This design was run with modified .lib files in place of the original ASAP7 PDK's. Gate delays, capacitances and power were changed (see the excerpt below), so these are not the results of the original ASAP7. The PDK's .lef, .gds and wire RC files are unchanged.

===== config.mk =====
export PLATFORM = asap7
export DESIGN_NAME = banco_dump_flat
export DESIGN_NICKNAME = d
export VERILOG_FILES = /design/src/rtl/banco_dump_if.sv /design/src/rtl/banco_dump.sv /design/src/flat_wrapper.sv
export SDC_FILE = /design/constraint.sdc
export NUM_CORES = 1
export LEC_CHECK = 0
export BUFFER_PORTS_ARGS = -buffer_cell BUFx2_ASAP7_75t_R
export CORE_MARGIN = 1
export CORE_UTILIZATION = 45
export CORNER = TC
export CTS_BUF_LIST = BUFx8_ASAP7_75t_R
export CTS_CLUSTER_DIAMETER = 10
export CTS_CLUSTER_SIZE = 25
export DETAILED_ROUTE_END_ITERATION = 10
export PLACE_DENSITY = 0.66
export SLEW_MARGIN = 0
export SYNTH_ARGS = -nofsm -noshare
export SYNTH_HDL_FRONTEND = slang
export SYNTH_SLANG_ARGS = --single-unit
export TC_NLDM_LIB_FILES = /design/modified/asap7sc7p5t_AO_RVT_TT_nldm_211120.lib /design/modified/asap7sc7p5t_INVBUF_RVT_TT_nldm_220122.lib /design/modified/asap7sc7p5t_OA_RVT_TT_nldm_211120.lib /design/modified/asap7sc7p5t_SIMPLE_RVT_TT_nldm_211120.lib /design/modified/asap7sc7p5t_SEQ_RVT_TT_nldm_220123.lib
export TNS_END_PERCENT = 1

===== constraint.sdc =====
# times in ps, capacitances in fF
create_clock -name clk -period 762 [get_ports clk]
set_clock_uncertainty 20 [all_clocks]
set_input_delay 76.2 -clock clk [delete_from_list [all_inputs] [get_ports clk]]
set_output_delay 76.2 -clock clk [all_outputs]
set_load 10 [all_outputs]

===== src/rtl/banco_dump_if.sv =====
`default_nettype none
// ============================================================================
//  banco_dump_if
//  Bank read port plus word-stream handshake between banco_dump and consumer.
//  Rev 1.0
// ============================================================================
interface banco_dump_if #(
    parameter int ADDR_W = 3,
    parameter int DATA_W = 16
);
    logic              start;
    logic [ADDR_W-1:0] SEL;
    logic [DATA_W-1:0] R;
    logic [DATA_W-1:0] dout;
    logic [ADDR_W-1:0] dout_idx;
    logic              dout_valid;
    logic              dout_ready;
    logic              dout_last;
    logic              busy;
    logic              done;
    logic [DATA_W-1:0] checksum;

    modport slave (
        input  start, R, dout_ready,
        output SEL, dout, dout_idx, dout_valid, dout_last, busy, done, checksum
    );

    modport master (
        output start, R, dout_ready,
        input  SEL, dout, dout_idx, dout_valid, dout_last, busy, done, checksum
    );
endinterface
`default_nettype wire


===== src/rtl/banco_dump.sv =====
`default_nettype none
// ============================================================================
//  banco_dump
//  Walks the register bank select, streams each word out with index/last and
//  accumulates a wrap-around checksum of the accepted words.
//  Rev 1.0
// ============================================================================
module banco_dump #(
    parameter int NREG   = 8,
    parameter int ADDR_W = 3,
    parameter int DATA_W = 16
) (
    input  wire          clk,
    input  wire          reset,
    banco_dump_if.slave  bus
);
    localparam logic [ADDR_W-1:0] c_LAST_IDX = ADDR_W'(NREG - 1);

    typedef enum logic [1:0] {
        S_IDLE = 2'd0,
        S_LOAD = 2'd1,
        S_SEND = 2'd2,
        S_DONE = 2'd3
    } state_t;

    state_t            r_state;
    logic [ADDR_W-1:0] r_idx;
    logic [DATA_W-1:0] r_dout;
    logic [ADDR_W-1:0] r_dout_idx;
    logic              r_dout_valid;
    logic              r_dout_last;
    logic              r_busy;
    logic              r_done;
    logic [DATA_W-1:0] r_checksum;

    always_ff @(posedge clk or negedge reset) begin
        if (!reset) begin
            r_state      <= S_IDLE;
            r_idx        <= '0;
            r_dout       <= '0;
            r_dout_idx   <= '0;
            r_dout_valid <= 1'b0;
            r_dout_last  <= 1'b0;
            r_busy       <= 1'b0;
            r_done       <= 1'b0;
            r_checksum   <= '0;
        end else begin
            case (r_state)
                S_IDLE: begin
                    r_idx <= '0;
                    if (bus.start) begin
                        r_checksum <= '0;
                        r_busy     <= 1'b1;
                        r_state    <= S_LOAD;
                    end
                end
                // SEL has been stable for a full cycle, so R is settled here
                S_LOAD: begin
                    r_dout       <= bus.R;
                    r_dout_idx   <= r_idx;
                    r_dout_last  <= (r_idx == c_LAST_IDX);
                    r_dout_valid <= 1'b1;
                    r_state      <= S_SEND;
                end
                S_SEND: begin
                    if (r_dout_valid && bus.dout_ready) begin
                        r_checksum   <= r_checksum + r_dout;
                        r_dout_valid <= 1'b0;
                        r_dout_last  <= 1'b0;
                        if (r_idx == c_LAST_IDX) begin
                            r_done  <= 1'b1;
                            r_state <= S_DONE;
                        end else begin
                            r_idx   <= r_idx + 1'b1;
                            r_state <= S_LOAD;
                        end
                    end
                end
                S_DONE: begin
                    r_done  <= 1'b0;
                    r_busy  <= 1'b0;
                    r_idx   <= '0;
                    r_state <= S_IDLE;
                end
                default: r_state <= S_IDLE;
            endcase
        end
    end

    assign bus.SEL        = r_idx;
    assign bus.dout       = r_dout;
    assign bus.dout_idx   = r_dout_idx;
    assign bus.dout_valid = r_dout_valid;
    assign bus.dout_last  = r_dout_last;
    assign bus.busy       = r_busy;
    assign bus.done       = r_done;
    assign bus.checksum   = r_checksum;
endmodule
`default_nettype wire


===== src/flat_wrapper.sv =====
// flat-port wrapper written by rule: the top's interface ports become plain ports
module banco_dump_flat 
#(
    parameter int NREG   = 8,
    parameter int ADDR_W = 3,
    parameter int DATA_W = 16
)
  (clk, reset, bus_start, bus_R, bus_dout_ready, bus_SEL, bus_dout, bus_dout_idx, bus_dout_valid, bus_dout_last, bus_busy, bus_done, bus_checksum);
  banco_dump_if #(.ADDR_W(ADDR_W), .DATA_W(DATA_W)) bus_i ();
  input  wire clk;
  input  wire reset;
  input wire logic [$bits(bus_i.start)-1:0] bus_start;
  input wire logic [$bits(bus_i.R)-1:0] bus_R;
  input wire logic [$bits(bus_i.dout_ready)-1:0] bus_dout_ready;
  output wire logic [$bits(bus_i.SEL)-1:0] bus_SEL;
  output wire logic [$bits(bus_i.dout)-1:0] bus_dout;
  output wire logic [$bits(bus_i.dout_idx)-1:0] bus_dout_idx;
  output wire logic [$bits(bus_i.dout_valid)-1:0] bus_dout_valid;
  output wire logic [$bits(bus_i.dout_last)-1:0] bus_dout_last;
  output wire logic [$bits(bus_i.busy)-1:0] bus_busy;
  output wire logic [$bits(bus_i.done)-1:0] bus_done;
  output wire logic [$bits(bus_i.checksum)-1:0] bus_checksum;
  assign bus_i.start = bus_start;
  assign bus_i.R = bus_R;
  assign bus_i.dout_ready = bus_dout_ready;
  assign bus_SEL = bus_i.SEL;
  assign bus_dout = bus_i.dout;
  assign bus_dout_idx = bus_i.dout_idx;
  assign bus_dout_valid = bus_i.dout_valid;
  assign bus_dout_last = bus_i.dout_last;
  assign bus_busy = bus_i.busy;
  assign bus_done = bus_i.done;
  assign bus_checksum = bus_i.checksum;
  banco_dump #(.NREG(NREG), .ADDR_W(ADDR_W), .DATA_W(DATA_W)) u_core (.clk(clk), .reset(reset), .bus(bus_i));
endmodule

===== asap7_excerpts/config.mk =====
# Some lines of asap7/config.mk
# The design's config.mk overrides what is set with ?=.
export DONT_USE_CELLS          = *x1p*_ASAP7* *xp*_ASAP7*
export DONT_USE_CELLS          += SDF* ICG*
export PLACE_DENSITY ?= 0.60
export MIN_ROUTING_LAYER       ?= M2
export MIN_CLK_ROUTING_LAYER   ?= M4
export MAX_ROUTING_LAYER       ?= M7

===== asap7_excerpts/tech.lef =====
# Some lines of asap7/lef/asap7_tech_1x_201209.lef
LAYER M1
  TYPE ROUTING ;
  DIRECTION VERTICAL ;
  PITCH 0.036 ;
  WIDTH 0.018 ;
END M1
LAYER M2
  TYPE ROUTING ;
  DIRECTION HORIZONTAL ;
  WIDTH 0.018 ;
  PITCH 0.045 0.036 ;
END M2
LAYER M3
  TYPE ROUTING ;
  DIRECTION VERTICAL ;
  PITCH 0.036 ;
  WIDTH 0.018 ;
END M3
LAYER M4
  TYPE ROUTING ;
  DIRECTION HORIZONTAL ;
  PITCH 0.048 ;
  WIDTH 0.024 ;
END M4
LAYER M5
  TYPE ROUTING ;
  DIRECTION VERTICAL ;
  PITCH 0.048 ;
  WIDTH 0.024 ;
END M5
LAYER M6
  TYPE ROUTING ;
  DIRECTION HORIZONTAL ;
  PITCH 0.064 ;
  WIDTH 0.032 ;
END M6
LAYER M7
  TYPE ROUTING ;
  DIRECTION VERTICAL ;
  PITCH 0.064 ;
  WIDTH 0.032 ;
  TYPE ROUTING ;
  DIRECTION VERTICAL ;
END M7
# Some lines of asap7/lef/asap7sc7p5t_28_R_1x_220121a.lef
SITE asap7sc7p5t
  CLASS CORE ;
  SIZE 0.054 BY 0.270 ;
END asap7sc7p5t

===== asap7_excerpts/setRC.tcl =====
# Some lines of asap7/setRC.tcl
# kohm/um and fF/um, for estimates until the routed wires are extracted.
set_layer_rc -layer M2 -resistance 4.62311E-02 -capacitance 1.84542E-01
set_layer_rc -layer M3 -resistance 3.63251E-02 -capacitance 1.53955E-01
set_layer_rc -layer M4 -resistance 2.03083E-02 -capacitance 1.89434E-01
set_layer_rc -layer M5 -resistance 1.93005E-02 -capacitance 1.71593E-01
set_layer_rc -layer M6 -resistance 1.18619E-02 -capacitance 1.76146E-01
set_layer_rc -layer M7 -resistance 1.25311E-02 -capacitance 1.47030E-01
set_wire_rc -signal -resistance 3.23151E-02 -capacitance 1.73323E-01
set_wire_rc -clock -resistance 5.13971E-02 -capacitance 1.44549E-01

===== asap7_excerpts/modified/cells.lib =====
/* modified .lib: these are not the original PDK's values */
/* An excerpt, not the whole library; the values are the modified ones that the flow read. Cells:
   for some kinds of gate, the type with the most total area after synthesis (run 1). It also covers
   part of the worst setup path after synthesis (run 1). Some of that path's arcs have their delay
   table, with only the index points near the path's slews and loads. Of an arc's conditions, only
   those that set its delay on the path are kept. Further tables are examples, with their first few
   index points only. Units and nominal conditions, the same in each file, are given once.
   Everything else is left out. */
/* /design/modified/asap7sc7p5t_AO_RVT_TT_nldm_211120.lib (modified) */
library (asap7sc7p5t_AO_RVT_TT_nldm_211120) {
  delay_model : table_lookup;
  capacitive_load_unit (1,ff);
  leakage_power_unit : "1pW";
  time_unit : "1ps";
  voltage_unit : "1V";
  nom_voltage : 0.7;
  lu_table_template (delay_template_7x7_x1) {
    variable_1 : input_net_transition;
    variable_2 : total_output_net_capacitance;
  }
  power_lut_template (power_template_7x7_x1) {
    variable_1 : input_transition_time;
    variable_2 : total_output_net_capacitance;
  }
  cell (AO21x1_ASAP7_75t_R) {
    area : 0.08748;
    leakage_power () {
      value : 135.893;
    }
    pin (Y) {
      direction : output;
      function : "(A1 * A2) + (B)";
      max_capacitance : 46.08;
      timing () {
        related_pin : "A1";
        timing_sense : positive_unate;
        timing_type : combinational;
        cell_rise (delay_template_7x7_x1) {
          index_1 ("5, 10, 20");
          index_2 ("0.72, 1.44");
          values ( \
            "18.5114, 22.1447", \
            "19.7414, 23.3729", \
            "22.0008, 25.6362" \
          );
        }
      }
      internal_power () {
        related_pin : "B";
        when : "(!A1 * !A2)";
        rise_power (power_template_7x7_x1) {
          index_1 ("5, 10");
          index_2 ("0.72, 1.44, 2.88");
          values ( \
            "0.123308, 0.128254, 0.132303", \
            "0.118233, 0.122899, 0.127097" \
          );
        }
      }
    }
    pin (A1) {
      direction : input;
      capacitance : 0.550465;
    }
    pin (A2) {
      direction : input;
      capacitance : 0.56432;
    }
    pin (B) {
      direction : input;
      capacitance : 0.56503;
    }
  }
}
/* /design/modified/asap7sc7p5t_INVBUF_RVT_TT_nldm_220122.lib (modified) */
library (asap7sc7p5t_INVBUF_RVT_TT_nldm_211120) {
  lu_table_template (delay_template_7x7_x1) {
    variable_1 : input_net_transition;
    variable_2 : total_output_net_capacitance;
  }
  cell (BUFx2_ASAP7_75t_R) {
    area : 0.0729;
    leakage_power () {
      value : 137.79;
    }
    pin (Y) {
      direction : output;
      function : "A";
      max_capacitance : 92.16;
      timing () {
        related_pin : "A";
        timing_sense : positive_unate;
        timing_type : combinational;
        cell_rise (delay_template_7x7_x1) {
          index_1 ("5, 10");
          index_2 ("1.44, 2.88");
          values ( \
            "29.4793, 35.2509", \
            "32.5737, 38.2241" \
          );
        }
      }
    }
    pin (A) {
      direction : input;
      capacitance : 0.694563;
    }
  }
  cell (INVx1_ASAP7_75t_R) {
    area : 0.04374;
    leakage_power () {
      value : 45.5313;
    }
    pin (Y) {
      direction : output;
      function : "!A";
      max_capacitance : 46.08;
      timing () {
        related_pin : "A";
        timing_sense : negative_unate;
        timing_type : combinational;
        cell_rise (delay_template_7x7_x1) {
          index_1 ("20, 40, 80");
          index_2 ("11.52, 23.04");
          values ( \
            "83.1131, 151.764", \
            "94.3946, 162.775", \
            "117.709, 185.775" \
          );
        }
      }
    }
    pin (A) {
      direction : input;
      capacitance : 0.700519;
    }
  }
}
/* /design/modified/asap7sc7p5t_OA_RVT_TT_nldm_211120.lib (modified) */
library (asap7sc7p5t_OA_RVT_TT_nldm_211120) {
  lu_table_template (delay_template_7x7_x1) {
    variable_1 : input_net_transition;
    variable_2 : total_output_net_capacitance;
  }
  cell (OA21x2_ASAP7_75t_R) {
    area : 0.10206;
    leakage_power () {
      value : 174.266;
    }
    pin (Y) {
      direction : output;
      function : "(A1 * B) + (A2 * B)";
      max_capacitance : 92.16;
      timing () {
        related_pin : "A2";
        timing_sense : positive_unate;
        timing_type : combinational;
        cell_fall (delay_template_7x7_x1) {
          index_1 ("10, 20, 40, 80");
          index_2 ("1.44, 2.88");
          values ( \
            "42.6918, 48.5814", \
            "48.0478, 53.9352", \
            "58.2794, 64.2008", \
            "72.9795, 79.2654" \
          );
        }
      }
    }
    pin (A1) {
      direction : input;
      capacitance : 0.715542;
    }
    pin (A2) {
      direction : input;
      capacitance : 0.754509;
    }
    pin (B) {
      direction : input;
      capacitance : 0.738724;
    }
  }
}
/* /design/modified/asap7sc7p5t_SIMPLE_RVT_TT_nldm_211120.lib (modified) */
library (asap7sc7p5t_SIMPLE_RVT_TT_nldm_211120) {
  lu_table_template (delay_template_7x7_x1) {
    variable_1 : input_net_transition;
    variable_2 : total_output_net_capacitance;
  }
  power_lut_template (power_template_7x7_x1) {
    variable_1 : input_transition_time;
    variable_2 : total_output_net_capacitance;
  }
  cell (AND2x2_ASAP7_75t_R) {
    area : 0.08748;
    leakage_power () {
      value : 133.31;
    }
    pin (Y) {
      direction : output;
      function : "(A * B)";
      max_capacitance : 92.16;
    }
    pin (A) {
      direction : input;
      capacitance : 0.700823;
    }
    pin (B) {
      direction : input;
      capacitance : 0.763167;
    }
  }
  cell (AND3x1_ASAP7_75t_R) {
    area : 0.08748;
    pin (Y) {
      direction : output;
      function : "(A * B * C)";
      max_capacitance : 46.08;
      timing () {
        related_pin : "A";
        timing_sense : positive_unate;
        timing_type : combinational;
        cell_fall (delay_template_7x7_x1) {
          index_1 ("40, 80, 160");
          index_2 ("0.72, 1.44");
          values ( \
            "25.1846, 28.1782", \
            "31.8565, 35.052", \
            "40.5739, 44.1036" \
          );
        }
      }
    }
    pin (A) {
      direction : input;
      capacitance : 0.855145;
    }
    pin (B) {
      direction : input;
      capacitance : 0.801872;
    }
    pin (C) {
      direction : input;
      capacitance : 0.80082;
    }
  }
  cell (MAJx2_ASAP7_75t_R) {
    area : 0.13122;
    leakage_power () {
      value : 255.633;
    }
    pin (Y) {
      direction : output;
      function : "(A * B) + (A * C) + (B * C)";
      max_capacitance : 92.16;
      timing () {
        related_pin : "C";
        timing_sense : positive_unate;
        timing_type : combinational;
        when : "(!A * B)";
        cell_fall (delay_template_7x7_x1) {
          index_1 ("20, 40, 80, 160, 320");
          index_2 ("1.44, 2.88, 5.76");
          values ( \
            "55.9428, 62.238, 72.5981", \
            "65.1746, 71.4498, 81.8418", \
            "79.0147, 85.5806, 96.3995", \
            "98.1286, 105.356, 116.605", \
            "124.702, 132.777, 145.078" \
          );
        }
      }
    }
    pin (A) {
      direction : input;
      capacitance : 0.848618;
    }
    pin (B) {
      direction : input;
      capacitance : 1.60135;
    }
    pin (C) {
      direction : input;
      capacitance : 1.36179;
    }
  }
  cell (NAND2x1_ASAP7_75t_R) {
    area : 0.08748;
    leakage_power () {
      value : 104.921;
    }
    pin (Y) {
      direction : output;
      function : "(!A) + (!B)";
      max_capacitance : 46.08;
      timing () {
        related_pin : "A";
        timing_sense : negative_unate;
        timing_type : combinational;
        cell_rise (delay_template_7x7_x1) {
          index_1 ("5, 10, 20");
          index_2 ("0.72, 1.44");
          values ( \
            "15.1506, 19.4783", \
            "17.655, 22.1248", \
            "22.996, 27.3816" \
          );
        }
      }
    }
    pin (A) {
      direction : input;
      capacitance : 1.0991;
    }
    pin (B) {
      direction : input;
      capacitance : 1.09927;
    }
  }
  cell (NOR2x1_ASAP7_75t_R) {
    area : 0.08748;
    leakage_power () {
      value : 128.839;
    }
    pin (Y) {
      direction : output;
      function : "(!A * !B)";
      max_capacitance : 46.08;
      timing () {
        related_pin : "A";
        timing_sense : negative_unate;
        timing_type : combinational;
        cell_rise (delay_template_7x7_x1) {
          index_1 ("5, 10, 20");
          index_2 ("0.72, 1.44");
          values ( \
            "12.4398, 16.2004", \
            "14.4552, 18.2454", \
            "17.655, 21.8725" \
          );
        }
      }
      internal_power () {
        related_pin : "B";
        rise_power (power_template_7x7_x1) {
          index_1 ("5, 10, 20");
          index_2 ("0.72, 1.44, 2.88");
          values ( \
            "0.42195, 0.430219, 0.436162", \
            "0.408573, 0.421297, 0.424827", \
            "0.399387, 0.406168, 0.413701" \
          );
        }
      }
    }
    pin (A) {
      direction : input;
      capacitance : 1.19162;
    }
    pin (B) {
      direction : input;
      capacitance : 1.21044;
    }
  }
  cell (OR3x1_ASAP7_75t_R) {
    area : 0.08748;
    leakage_power () {
      value : 161.022;
    }
    pin (Y) {
      direction : output;
      function : "(A) + (B) + (C)";
      max_capacitance : 46.08;
      timing () {
        related_pin : "B";
        timing_sense : positive_unate;
        timing_type : combinational;
        cell_fall (delay_template_7x7_x1) {
          index_1 ("5, 10, 20, 40, 80");
          index_2 ("1.44, 2.88");
          values ( \
            "54.6114, 65.0267", \
            "56.5949, 67.0454", \
            "60.8136, 71.2582", \
            "68.7759, 79.3061", \
            "80.9727, 91.8731" \
          );
        }
      }
    }
    pin (A) {
      direction : input;
      capacitance : 0.603339;
    }
    pin (B) {
      direction : input;
      capacitance : 0.564123;
    }
    pin (C) {
      direction : input;
      capacitance : 0.564415;
    }
  }
  cell (TIEHIx1_ASAP7_75t_R) {
    area : 0.04374;
    leakage_power () {
      value : 0.850528;
    }
    pin (H) {
      direction : output;
      function : "1";
    }
  }
  cell (XOR2x2_ASAP7_75t_R) {
    area : 0.16038;
    leakage_power () {
      value : 303.905;
    }
    pin (Y) {
      direction : output;
      function : "(A * !B) + (!A * B)";
      max_capacitance : 92.16;
      timing () {
        related_pin : "A";
        timing_sense : positive_unate;
        timing_type : combinational;
        when : "!B";
        cell_rise (delay_template_7x7_x1) {
          index_1 ("5, 10, 20");
          index_2 ("1.44, 2.88");
          values ( \
            "23.2933, 27.2437", \
            "24.5131, 28.4608", \
            "26.7749, 30.7042" \
          );
        }
      }
    }
    pin (A) {
      direction : input;
      capacitance : 0.985296;
    }
    pin (B) {
      direction : input;
      capacitance : 1.04007;
    }
  }
}
/* /design/modified/asap7sc7p5t_SEQ_RVT_TT_nldm_220123.lib (modified) */
library (asap7sc7p5t_SEQ_RVT_TT_nldm_220123) {
  lu_table_template (delay_template_7x7) {
    variable_1 : input_net_transition;
    variable_2 : total_output_net_capacitance;
  }
  power_lut_template (passive_power_template_7x1) {
    variable_1 : input_transition_time;
  }
  cell (DFFASRHQNx1_ASAP7_75t_R) {
    area : 0.37908;
    leakage_power () {
      value : 516.513;
    }
    pin (QN) {
      direction : output;
      function : "IQN";
      max_capacitance : 46.08;
      timing () {
        related_pin : "CLK";
        timing_sense : non_unate;
        timing_type : rising_edge;
        cell_fall (delay_template_7x7) {
          index_1 ("5, 10, 20");
          index_2 ("2.88, 5.76");
          values ( \
            "92.0861, 110.484", \
            "94.4552, 112.853", \
            "99.0595, 117.461" \
          );
        }
      }
    }
    pin (CLK) {
      direction : input;
      capacitance : 0.555479;
      internal_power () {
        when : "(!D * !RESETN * !SETN * !QN)";
        rise_power (passive_power_template_7x1) {
          index_1 ("5, 10");
          values ( \
            "0.299056, 0.295801" \
          );
        }
      }
    }
    pin (D) {
      direction : input;
      capacitance : 0.674015;
    }
    pin (RESETN) {
      direction : input;
      capacitance : 0.887748;
    }
    pin (SETN) {
      direction : input;
      capacitance : 1.29534;
    }
    ff (IQN,IQNN) {
      clear : "!SETN";
      clocked_on : "CLK";
      next_state : "!D";
      preset : "!RESETN";
    }
  }
}

The following results are with the modified .lib, not the original.
# Cells and area after synthesis (run 1), for the excerpt's cell types
# synth_cells_by_type
cell	n	area_um2
DFFASRHQNx1	44	16.680
AO21x1	33	2.887
NOR2x1	26	2.274
INVx1	48	2.100
XOR2x2	13	2.085
OA21x2	16	1.633
NAND2x1	14	1.225
MAJx2	9	1.181
AND2x2	12	1.050
AND3x1	11	0.962
OR3x1	11	0.962
BUFx2	11	0.802
TIEHIx1	1	0.044
other types (23)	73	9.317
all cells	322	43.201

# Cell delays on the worst setup path before layout (run 1)
# Ideal clock, no wire load.
# synth_path_start
path_kind	flip-flop to flip-flop
launch_clock_arrival_ps	0.0
# synth_path_arcs
cell	pins	edge_in_out	input_slew_ps	output_load_fF	arc_delay_ps	t_out_ps
DFFASRHQNx1	CLK -> QN	rise -> fall	0.0	3.09	91.0	91.0
INVx1	A -> Y	fall -> rise	54.1	12.83	110.4	201.4
FAx1	B -> CON	rise -> fall	177.0	2.39	114.9	316.3
MAJx2	C -> Y	fall -> fall	133.4	1.36	91.4	407.7
MAJx2	C -> Y	fall -> fall	25.3	2.17	61.6	469.3
OR3x1	B -> Y	fall -> fall	28.4	2.64	72.9	542.2
AND3x1	A -> Y	fall -> fall	43.5	0.56	25.1	567.3
OR3x1	B -> Y	fall -> fall	8.9	2.03	60.4	627.7
OA21x2	A2 -> Y	fall -> fall	36.4	1.23	55.6	683.3
OAI21x1	A2 -> Y	fall -> rise	19.9	0.67	23.7	707.0
# synth_path_end
arrival_time_ps	707.0
required_time_ps	711.9
path_slack_ps	4.9

The following results are with the modified .lib, not the original.
==> results of run 1 <==
power groups by stage:
stage	Sequential, mW	Combinational [mW]	Clock [mW]
2_1_floorplan	0.145	0.393	0
3_5_place_dp	0.165	0.423	0
6_report	0.163	0.425	0.0576
4_1_cts	0.163	0.426	0.0586
3_3_place_gp	0.164	0.421	0
5_1_grt	0.166	0.438	0.0606
logic make-up after synthesis:
logic type / after synthesis / synth area share
simple gates: 93 / 0.195
compound gates: 84 / 0.210
buf+inv: 64 / 0.0793
flops: 44 / 0.386
xor+xnor: 25 / 0.0928
fa+ha+maj: 11 / 0.0354
other cells: 1 / 0.00101
final cells by class:
| class | count | area share |
|---|---|---|
| tap | 70 | 0.0385 |
| multi-input combinational | 213 | 0.435 |
| clock inverter | 3 | 0.00523 |
| sequential | 44 | 0.315 |
| tie | 44 | 0.0363 |
| inverter | 48 | 0.0396 |
| timing repair buffer | 82 | 0.114 |
| clock buffer | 5 | 0.0165 |
critical path, cell delays in order, from the launching register on:
cell and delay (ps):
DFFASRHQNx1 108, INVx1 56, FAx1 81, MAJx2 83
MAJx2 63, OR3x1 75, AND3x1 26, OR3x1 61
OA21x2 57, OAI21x1 27
routing by layer:
layer,up-vias,track usage
M3,170,0.157
M1,1251,-
M6,0,0
M5,0,0.0232
M4,40,0.0267
M2,1791,0.174
M7,-,0
metrics by stage:
stage,utilization,power [mW],area (sq um)
after CTS,0.577,0.647,53.0
final,0.577,0.645,53.0
after detailed placement,0.550,0.588,50.5
after floorplan,-,0.538,45.1
after global placement,0.550,0.586,50.5
after global routing,0.577,0.665,53.0
state kept, by name (all words and copies together) (netlist names):
signal and count:
u_core.bus.SEL 3, u_core.bus.busy 1, u_core.bus.checksum 16, u_core.bus.done 1, u_core.bus.dout 16, u_core.bus.dout_idx 3
u_core.bus.dout_last 1, u_core.bus.dout_valid 1, u_core.r_state 2
worst max path at each step:
| stage | start | to | slack [ps] |
|---|---|---|---|
| after floorplan | u_core.bus.dout[1] | u_core.bus.checksum[12] | 5 |
| after global placement | u_core.bus.dout[1] | u_core.bus.checksum[12] | 89 |
| after detailed placement | u_core.bus.dout[1] | u_core.bus.checksum[12] | 80 |
| after CTS | u_core.bus.dout[1] | u_core.bus.checksum[12] | 74 |
| after global routing | u_core.bus.dout[1] | u_core.bus.checksum[12] | 58 |
| final | u_core.bus.dout[1] | u_core.bus.checksum[12] | 74 |
cell usage after synthesis (6+ instances only):
| master | n | area share |
|---|---|---|
| XOR2x2 | 13 | 0.048 |
| AND4x1 | 6 | 0.014 |
| BUFx2 | 11 | 0.019 |
| OA211x2 | 6 | 0.016 |
| AND3x1 | 11 | 0.022 |
| OAI21x1 | 10 | 0.027 |
| XNOR2x2 | 12 | 0.045 |
| MAJx2 | 9 | 0.027 |
| OR3x1 | 11 | 0.022 |
| NAND2x1 | 14 | 0.028 |
| OR2x2 | 8 | 0.016 |
| AO21x1 | 33 | 0.067 |
| DFFASRHQNx1 | 44 | 0.39 |
| NOR2x1 | 26 | 0.053 |
| OA21x2 | 16 | 0.038 |
| INVx1 | 48 | 0.049 |
| AND2x2 | 12 | 0.024 |
==> results by group, run 1 <==
Cells and area
  • N_diodes: 0
  • Most common cell after layout, fill and taps aside: BUFx2
  • Non-filler cells in the finished layout: 509
  • Multi-input logic area: 23.1 sq um
  • Share of cells above drive strength 1: 0.394
  • # nets final: approximately 460
  • Register area: 16.7 sq um
  • Filler Cell Count: 509
  • Area growth syn-to-layout: 22.6%
  • Most frequent cells in the layout: BUFx2 (78), INVx1 (48), DFFASRHQNx1 (44), TIEHIx1 (44), AO21x1 (33)

Route
  • DR vias/cell: between 6 and 7
  • Highest metal used: M5
  • Post-Route WL: 873 microns
  • Routed wl M3: approximately 420 microns
  • Avg WL per Cell: 1.72 microns
  • DRC viols: 0
  • Number of nets with antenna violations after routing: 0
  • DR pass1 iterations: 3
  • Iteration-0 DRC Markers: 49
  • Total number of vias: 3252
  • M2 wire length: 331 microns
  • Wire length on M4: 82 microns

CTS
  • Max H-tree Level: 2
  • TritonCTS buffer count: 5
  • Post-CTS sizing: 0
  • Clock sink count: 44
  • CTS max path bufs: 2
  • Worst skew pair latency: 93 ps
  • Clock-pin slew on the worst setup and hold paths: 33 ps
  • CTS tree: built
  • CTS root buf: BUFx8
  • Post-CTS setup buffers: 0
  • Hold bufs inserted after CTS: 18

Timing
  • Least-Margin Pin Slew: 285 ps
  • Worst relative slew slack: 0.109
  • Crit path time final: 688 ps
  • Setup Viol. Count Final: 0
  • Period utilization: 0.903
  • Final hold violation count: 0
  • Setup_tns: 0 ps
  • Highest Clock Rate: ~1500 MHz
  • Min Hold Slack: approximately 3.4 ps
  • RSZ-0062 raised after global routing: false
  • Final Max Slew Viols: 0
  • Setup ws final: 73.8 ps

Placement
  • Placed insts: between 400 and 500
  • Routability cong.: 0.564
  • Final HPWL DP: 632 microns
  • DP Worst Slack: 80.0 ps
  • Port-buffer cells: 61

GRT
  • GRT Resource Usage Total: 0.0779
  • First-pass GRT wire length: 1400 microns
  • Largest net degree at the start of global routing: 44
  • GR Overflow Total: 0
  • Vias in the first global route: 2974

Yosys
  • Post-synthesis register bit count: between 40 and 50
  • Async set-or-reset flop fraction in the synthesized netlist: 1.00
  • Register area share after synthesis: 0.386
  • Synth Instances: 322
  • Ys Warns: 1
  • Syn avg cell area: 0.134 sq um
  • Post-synthesis cell area: 43.2 sq um
  • Most used DFF post-synth: DFFASRHQNx1
  • Library cells used by synthesis: 36

Pwr
  • Clk pwr share: 0.089
  • Leak: between 40 and 50 nW
  • Power per cell area: 12200 nW/um^2
  • Psw: between 0.3 and 0.4 mW
  • Sw Share: 0.484
  • Reg power frac: 0.252
  • Comb power frac: 0.658
  • Internal: approximately 0.33 mW
  • Worst VDD drop: 3080 uV

Critical path
  • Reg2reg end: u_core.bus.checksum[12]
  • Worst EP arrival: about 730 ps
  • R2r setup slk: 74 ps
  • CP endpoint kind: register
  • Critical Path Fanout Max: 4
  • Crit path kind: reg -> reg
  • Critical R2R Launch: u_core.bus.dout[1]
  • Crit path launch type: register
  • R2R depth: 9
  • Req. time, crit path: roughly 800 ps

Die
  • Initial Util: 0.470
  • Ports: 62
  • Rows: 35
  • Die width: 11.8 microns
  • Die Ht: between 10 and 15 microns
  • DIE AREA: 139 sq um
  • Core box area: approximately 92 sq um

Hold path
  • Hold Path Class: in -> async

Run status
  • Status: completed

Job
  • MaxCap Viol Count: 0
Note: power is estimated with default switching activity, not from simulation.
==> inputs of run 2 (changes only) <==
Settings changed: PLACE_DENSITY 0.66 to 0.68.
The following results are with the modified .lib, not the original.
==> run 2 against run 1 <==
  * The flow now finishes with violations (negative hold slack)
  * Sequential share of layout area rose by 0.17 points
  * Worst setup slack better by 3.1 ps
  * Critical path depth stayed put
  * Die area stayed put
  * Flip-flop and latch count did not move
  * Count of clock-buffer cells in the layout stayed put
  * Routed wire length grew 0.69%
  * Highest routed layer unchanged
  * First-iteration DRC count grew 22%
  * Maximum frequency rose by 0.45%
  * Non-clock buffer count fell by 2
  * Total power shrank 0.90%
  * Sequential power is essentially flat
==> results by group, run 2 (same netlist as run 1, synthesis figures left out) <==
Timing
  • Crit path time final: 685 ps (was 688 ps)
  • RSZ-0062 raised after global routing: false (unchanged)
  • Least-Margin Pin Slew: 276 ps (was 285 ps)
  • Final hold violation count: 2 (was 0)
  • Period utilization: 0.899 (was 0.903)
  • Setup_tns: 0 ps (unchanged)
  • Highest Clock Rate: 1460 MHz (was 1450 MHz)
  • Min Hold Slack: -0.0734 ps (was 3.38 ps)
  • Final Max Slew Viols: 0 (unchanged)
  • Setup Viol. Count Final: 0 (unchanged)
  • Worst relative slew slack: 0.137 (was 0.109)

Pwr
  • Comb power frac: 0.662 (was 0.658)
  • Sw Share: 0.484 (about the same)
  • Psw: 0.310 mW (was 0.312 mW)
  • Power per cell area: 12100 nW/um^2 (was 12200 nW/um^2)
  • Leak: 47.1 nW (was 47.4 nW)
  • Worst VDD drop: 3210 uV (was 3080 uV)
  • Clk pwr share: 0.084 (was 0.089)
  • Internal: 0.329 mW (was 0.332 mW)
  • Reg power frac: 0.254 (was 0.252)

Cells and area
  • Most frequent cells in the layout: BUFx2 (77), INVx1 (48), DFFASRHQNx1 (44), TIEHIx1 (44), AO21x1 (33) (was BUFx2 (78), INVx1 (48), DFFASRHQNx1 (44), TIEHIx1 (44), AO21x1 (33))
  • Area growth syn-to-layout: 22.0% (was 22.6%)
  • Non-filler cells in the finished layout: 506 (was 509)
  • # nets final: 457 (was 459)
  • Share of cells above drive strength 1: 0.390 (was 0.394)
  • Most common cell after layout, fill and taps aside: BUFx2 (unchanged)
  • N_diodes: 0 (unchanged)

Critical path
  • Crit path kind: reg -> reg (unchanged)
  • Critical R2R Launch: u_core.bus.dout[1] (unchanged)
  • Req. time, crit path: 804 ps (about the same)
  • Crit-path slowest cell: DFFASRHQNx1 (unchanged)
  • CP endpoint kind: register (unchanged)
  • R2r setup slk: 77 ps (was 74 ps)
  • Crit-path cells: INVx1 > FAx1 > MAJx2 > MAJx2 > OR3x1 > AND3x1 > OR3x1 > OA21x2 > OAI21x1 (unchanged)
  • Reg2reg end: u_core.bus.checksum[12] (unchanged)
  • Worst EP arrival: 727 ps (was 730 ps)
  • Crit path launch type: register (unchanged)
  • Delay of the slowest cell on the worst path: 107 ps (was 108 ps)
  • R2R depth: 9 (unchanged)
  • Critical Path Fanout Max: 4 (unchanged)

Die
  • DIE AREA: 139 sq um (unchanged)
  • Initial Util: 0.470 (unchanged)
  • Ports: 62 (unchanged)
  • Die Ht: 11.8 microns (unchanged)
  • Die width: 11.8 microns (unchanged)
  • Rows: 35 (unchanged)
  • Core box area: 91.9 sq um (unchanged)

Route
  • M2 wire length: 336 microns (was 331 microns)
  • Avg WL per Cell: 1.74 microns (was 1.72 microns)
  • DR vias/cell: 6.52 (was 6.39)
  • Routed wl M3: 412 microns (was 422 microns)
  • DR pass1 iterations: 3 (unchanged)
  • Total number of vias: 3298 (was 3252)
  • Wire length on M4: 92 microns (was 82 microns)
  • Post-Route WL: 879 microns (was 873 microns)
  • Iteration-0 DRC Markers: 60 (was 49)
  • DRC viols: 0 (unchanged)
  • Number of nets with antenna violations after routing: 0 (unchanged)

Run status
  • Status: complete, but fails checks (was completed)
  • Failing checks: negative hold slack

CTS
  • Worst skew pair latency: 92 ps (was 93 ps)
  • Hold bufs inserted after CTS: 17 (was 18)
  • Max H-tree Level: 2 (unchanged)
  • CTS max path bufs: 2 (unchanged)
  • Post-CTS sizing: 0 (unchanged)
  • CTS tree: built (unchanged)
  • CTS root buf: BUFx8 (unchanged)
  • TritonCTS buffer count: 5 (unchanged)
  • Post-CTS setup buffers: 0 (unchanged)
  • Clock-pin slew on the worst setup and hold paths: 32 ps (was 33 ps)
  • Clock sink count: 44 (unchanged)

Placement
  • Final HPWL DP: 648 microns (was 632 microns)
  • Routability cong.: 0.555 (was 0.564)
  • Port-buffer cells: 61 (unchanged)
  • Placed insts: 482 (was 483)

GRT
  • GRT Resource Usage Total: 0.0794 (was 0.0779)
  • Largest net degree at the start of global routing: 41 (was 44)
  • First-pass GRT wire length: 1430 microns (was 1400 microns)
  • GR Overflow Total: 0 (unchanged)
  • Vias in the first global route: 3065 (was 2974)

Job
  • MaxCap Viol Count: 0 (unchanged)

Hold path
  • Hold Path Class: in -> async (unchanged)
[run 2: how the worst max path moves through the flow]
| stage | start | to | depth (start not counted) |
|---|---|---|---|
| 2_1_floorplan | u_core.bus.dout[1] | u_core.bus.checksum[12] | 9 |
| 3_3_place_gp | u_core.bus.dout[1] | u_core.bus.checksum[12] | 9 |
| 3_5_place_dp | u_core.bus.dout[1] | u_core.bus.checksum[12] | 9 |
| 4_1_cts | u_core.bus.dout[1] | u_core.bus.checksum[12] | 9 |
| 5_1_grt | u_core.bus.dout[1] | u_core.bus.checksum[12] | 9 |
| 6_report | u_core.bus.dout[1] | u_core.bus.checksum[12] | 9 |
[run 2: layout make-up]
cell class                 instances  area [sq um]
fill                             553          39.2
multi-input combinational        213          23.1
sequential                        44          16.7
timing repair buffer              80          5.88
inverter                          48          2.10
tap                               70          2.04
tie                               44          1.92
clock buffer                       5         0.875
clock inverter                     2         0.146
[run 2: per-stage QoR]
stage	area [sq um]	util	setup slack, ps	hold WS, ps	total power, mW
4_1_cts	52.7	0.574	78.1	1.49	0.641
6_report	52.7	0.574	76.8	-0.0734	0.639
3_5_place_dp	50.4	0.549	84.9	64.3	0.587
5_1_grt	52.7	0.574	63.5	0.941	0.659
2_1_floorplan	45.1	-	4.86	27.2	0.538
3_3_place_gp	50.4	0.549	89.5	65.1	0.584
[run 2: per-layer routing]
metal  GRT usage  up-vias  part of all wire
M2         0.178     1825              0.38
M3         0.155      185              0.47
M1             -     1246                 -
M4        0.0270       42              0.10
M6             0        0                 0
M5        0.0298        0             0.044
M7             0        -                 0
[run 2: worst max-delay path, delay by kind of cell (launching register included)]
family	cells	cell delay, ps
fa+ha+maj	3	227
buf+inv	1	55
flops	1	107
compound gates	2	83
simple gates	3	163
[run 2: power groups by stage]
stage | logic [mW] | clock network (mW) | registers, mW
finish | 0.423 | 0.0537 | 0.162
global route | 0.437 | 0.0562 | 0.166
detailed placement | 0.422 | 0 | 0.165
CTS | 0.425 | 0.0543 | 0.163
global placement | 0.420 | 0 | 0.164
floorplan | 0.393 | 0 | 0.145
==> inputs of run 3 (changes only) <==
==> constraint.sdc (replaced) <==
# times in ps, capacitances in fF
create_clock -name clk -period 762 [get_ports clk]
set_clock_uncertainty 20 [all_clocks]
set_input_delay 228.6 -clock clk [delete_from_list [all_inputs] [get_ports clk]]
set_output_delay 228.6 -clock clk [all_outputs]
set_load 10 [all_outputs]
The following results are with the modified .lib, not the original.
==> run 3 against run 2 <==
  * The flow now finishes without violations
  * Global-route usage shrank 0.094 points
  * Via count is 3.9% lower
  * Sequential share of layout area rose by 0.58 points
  * Routed wire length grew 0.34%
  * Worst hold slack improved by 62 ps
  * Total power is 1.1% higher
  * Register-to-register slack got worse by 3 ps
  * Combinational power hardly changed
  * Worst setup slack got worse by 2.6 ps
  * Count of clock-buffer cells in the layout grew 1
  * Core utilization fell by 1.0 points
  * Flip-flop and latch count did not move
  * Critical endpoint unchanged
==> results by group, run 3 (same netlist as run 1, synthesis figures left out) <==
Run status
  • Status: completed (was complete, but fails checks)

Pwr
  • Worst VDD drop: 2840 uV (was 3210 uV)
  • Power per cell area: 12500 nW/um^2 (was 12100 nW/um^2)
  • Psw: 0.312 mW (was 0.310 mW)
  • Total chip power: 0.646 mW (was 0.639 mW)
  • Internal: 0.334 mW (was 0.329 mW)
  • Reg power frac: 0.251 (was 0.254)
  • Leak: 46.4 nW (was 47.1 nW)
  • Comb power frac: 0.655 (was 0.662)
  • Clk pwr share: 0.093 (was 0.084)
  • Sw Share: 0.483 (was 0.484)

Cells and area
  • N_diodes: 0 (unchanged)
  • Filler Cell Count: 532 (was 553)
  • Most common cell after layout, fill and taps aside: BUFx2 (unchanged)
  • # nets final: 441 (was 457)
  • Most frequent cells in the layout: BUFx2 (60), INVx1 (48), DFFASRHQNx1 (44), TIEHIx1 (44), AO21x1 (33) (was BUFx2 (77), INVx1 (48), DFFASRHQNx1 (44), TIEHIx1 (44), AO21x1 (33))
  • Non-filler cells in the finished layout: 491 (was 506)
  • Share of cells above drive strength 1: 0.368 (was 0.390)
  • Area growth syn-to-layout: 19.8% (was 22.0%)

GRT
  • Vias in the first global route: 2954 (was 3065)
  • GRT Resource Usage Total: 0.0785 (was 0.0794)
  • GR Overflow Total: 0 (unchanged)
  • Top Usage Layer GRT: M2 (unchanged)
  • GR Layer Usage M3: 0.146 (was 0.155)
  • M4 Use GR: 0.0317 (was 0.0270)
  • First-pass GRT wire length: 1420 microns (was 1430 microns)
  • Largest net degree at the start of global routing: 41 (unchanged)
  • M2 global-route usage: 0.187 (was 0.178)

Die
  • Die width: 11.8 microns (unchanged)
  • Ports: 62 (unchanged)
  • Initial Util: 0.470 (unchanged)
  • Core box area: 91.9 sq um (unchanged)
  • Die Ht: 11.8 microns (unchanged)
  • Rows: 35 (unchanged)
  • DIE AREA: 139 sq um (unchanged)

Placement
  • Final HPWL DP: 664 microns (was 648 microns)
  • Placed insts: 483 (was 482)
  • Port-buffer cells: 61 (unchanged)
  • Routability cong.: 0.574 (was 0.555)
  • DP Worst Slack: 84.5 ps (was 84.9 ps)

Route
  • Total number of vias: 3168 (was 3298)
  • DR pass1 iterations: 4 (was 3)
  • Number of nets with antenna violations after routing: 0 (unchanged)
  • Post-Route WL: 882 microns (was 879 microns)
  • DR vias/cell: 6.45 (was 6.52)
  • Avg WL per Cell: 1.80 microns (was 1.74 microns)
  • Iteration-0 DRC Markers: 90 (was 60)
  • DRC viols: 0 (unchanged)

CTS
  • Clock sink count: 44 (unchanged)
  • Max H-tree Level: 2 (unchanged)
  • TritonCTS buffer count: 5 (unchanged)
  • Clock-pin slew on the worst setup and hold paths: 33 ps (was 32 ps)
  • Hold bufs inserted after CTS: 0 (was 17)
  • Post-CTS setup buffers: 0 (unchanged)
  • Post-CTS sizing: 0 (unchanged)
  • CTS tree: built (unchanged)
  • CTS root buf: BUFx8 (unchanged)
  • Worst skew pair latency: 92 ps (about the same)
  • CTS max path bufs: 2 (unchanged)

Timing
  • Final hold violation count: 0 (was 2)
  • Crit path time final: 688 ps (was 685 ps)
  • Worst relative slew slack: 0.279 (was 0.137)
  • RSZ-0062 raised after global routing: false (unchanged)
  • Setup Viol. Count Final: 0 (unchanged)
  • Period utilization: 0.903 (was 0.899)
  • Setup_tns: 0 ps (unchanged)
  • Final Max Slew Viols: 0 (unchanged)
  • Highest Clock Rate: 1450 MHz (was 1460 MHz)
  • Least-Margin Pin Slew: 231 ps (was 276 ps)
  • Setup ws final: 74.2 ps (was 76.8 ps)

Critical path
  • Setup crit start: u_core.bus.dout[1] (unchanged)
  • Worst EP arrival: 731 ps (was 727 ps)
  • Crit-path cells: INVx1 > FAx1 > MAJx2 > MAJx2 > OR3x1 > AND3x1 > OR3x1 > OA21x2 > OAI21x1 (unchanged)
  • Buf+Inv Stages, Crit Path: 1 (unchanged)
  • Req. time, crit path: 805 ps (was 804 ps)
  • R2r setup slk: 74 ps (was 77 ps)
  • Setup crit end: u_core.bus.checksum[12] (unchanged)
  • Crit-path slowest cell: DFFASRHQNx1 (unchanged)
  • R2R depth: 9 (unchanged)
  • WP depth: 9 (unchanged)
  • CP top delay family: adder cells (unchanged)
  • Critical R2R Launch: u_core.bus.dout[1] (unchanged)
  • CP endpoint kind: register (unchanged)
  • Critical Path Fanout Max: 4 (unchanged)
  • Delay of the slowest cell on the worst path: 108 ps (was 107 ps)
  • Reg2reg end: u_core.bus.checksum[12] (unchanged)
  • Crit path kind: reg -> reg (unchanged)
  • Crit path launch type: register (unchanged)

Job
  • MaxCap Viol Count: 0 (unchanged)

Hold path
  • Hold Path Class: reg -> reg (was in -> async)
[run 3: cell types whose count changed in the layout (fill, tap and decap cells not counted), sizes merged]
cell	change
BUF	-15
[run 3: stage by stage]
step                utilization  hold WS, ps  instance area, sq um
CTS                       0.563         61.4                  51.7
floorplan                     -         59.1                  45.1
global route              0.563         64.5                  51.7
detailed placement        0.550         62.3                  50.5
global placement          0.550         62.4                  50.5
finish                    0.563         61.5                  51.7
[run 3: cell type report]
cell class              count  area, sq um  area share
clock buffers               6         1.05      0.0203
clock inverters             2        0.175     0.00338
inverters                  48         2.10      0.0406
multi-input cells         213         23.1       0.445
flip-flops and latches     44         16.7       0.322
well taps                  70         2.04      0.0394
tie cells                  44         1.92      0.0372
repair buffers             64         4.72      0.0913
[run 3: routing by layer]
layer | share of wire | up-vias | routed length (microns)
M1 | - | 1215 | -
M2 | 0.39 | 1728 | 347
M3 | 0.46 | 186 | 403
M4 | 0.11 | 39 | 100
M5 | 0.034 | 0 | 30
M6 | 0 | 0 | 0
M7 | 0 | - | 0
[run 3: worst register-to-register path, stage delays in order, from the launching register on]
cell         delay, ps
DFFASRHQNx1        108
INVx1               56
FAx1                82
MAJx2               83
MAJx2               63
OR3x1               76
AND3x1              26
OR3x1               61
OA21x2              58
OAI21x1             27
[run 3: how the worst min path moves through the flow]
stage | to | cells past startpoint | slack, ps | from
3_5_place_dp | u_core.bus.done | 1 | 62 | u_core.bus.done
4_1_cts | u_core.bus.done | 1 | 61 | u_core.bus.done
6_report | u_core.bus.done | 1 | 61 | u_core.bus.done
2_1_floorplan | u_core.bus.done | 1 | 59 | u_core.bus.done
5_1_grt | u_core.bus.done | 1 | 65 | u_core.bus.done
3_3_place_gp | u_core.bus.done | 1 | 62 | u_core.bus.done
[run 3: power by group through the flow]
stage / clock network (mW) / logic, mW / registers (mW)
after CTS: 0.0604 / 0.424 / 0.163
after floorplan: 0 / 0.393 / 0.145
after detailed placement: 0 / 0.423 / 0.165
after global routing: 0.0625 / 0.437 / 0.166
final: 0.0603 / 0.424 / 0.162
after global placement: 0 / 0.422 / 0.164
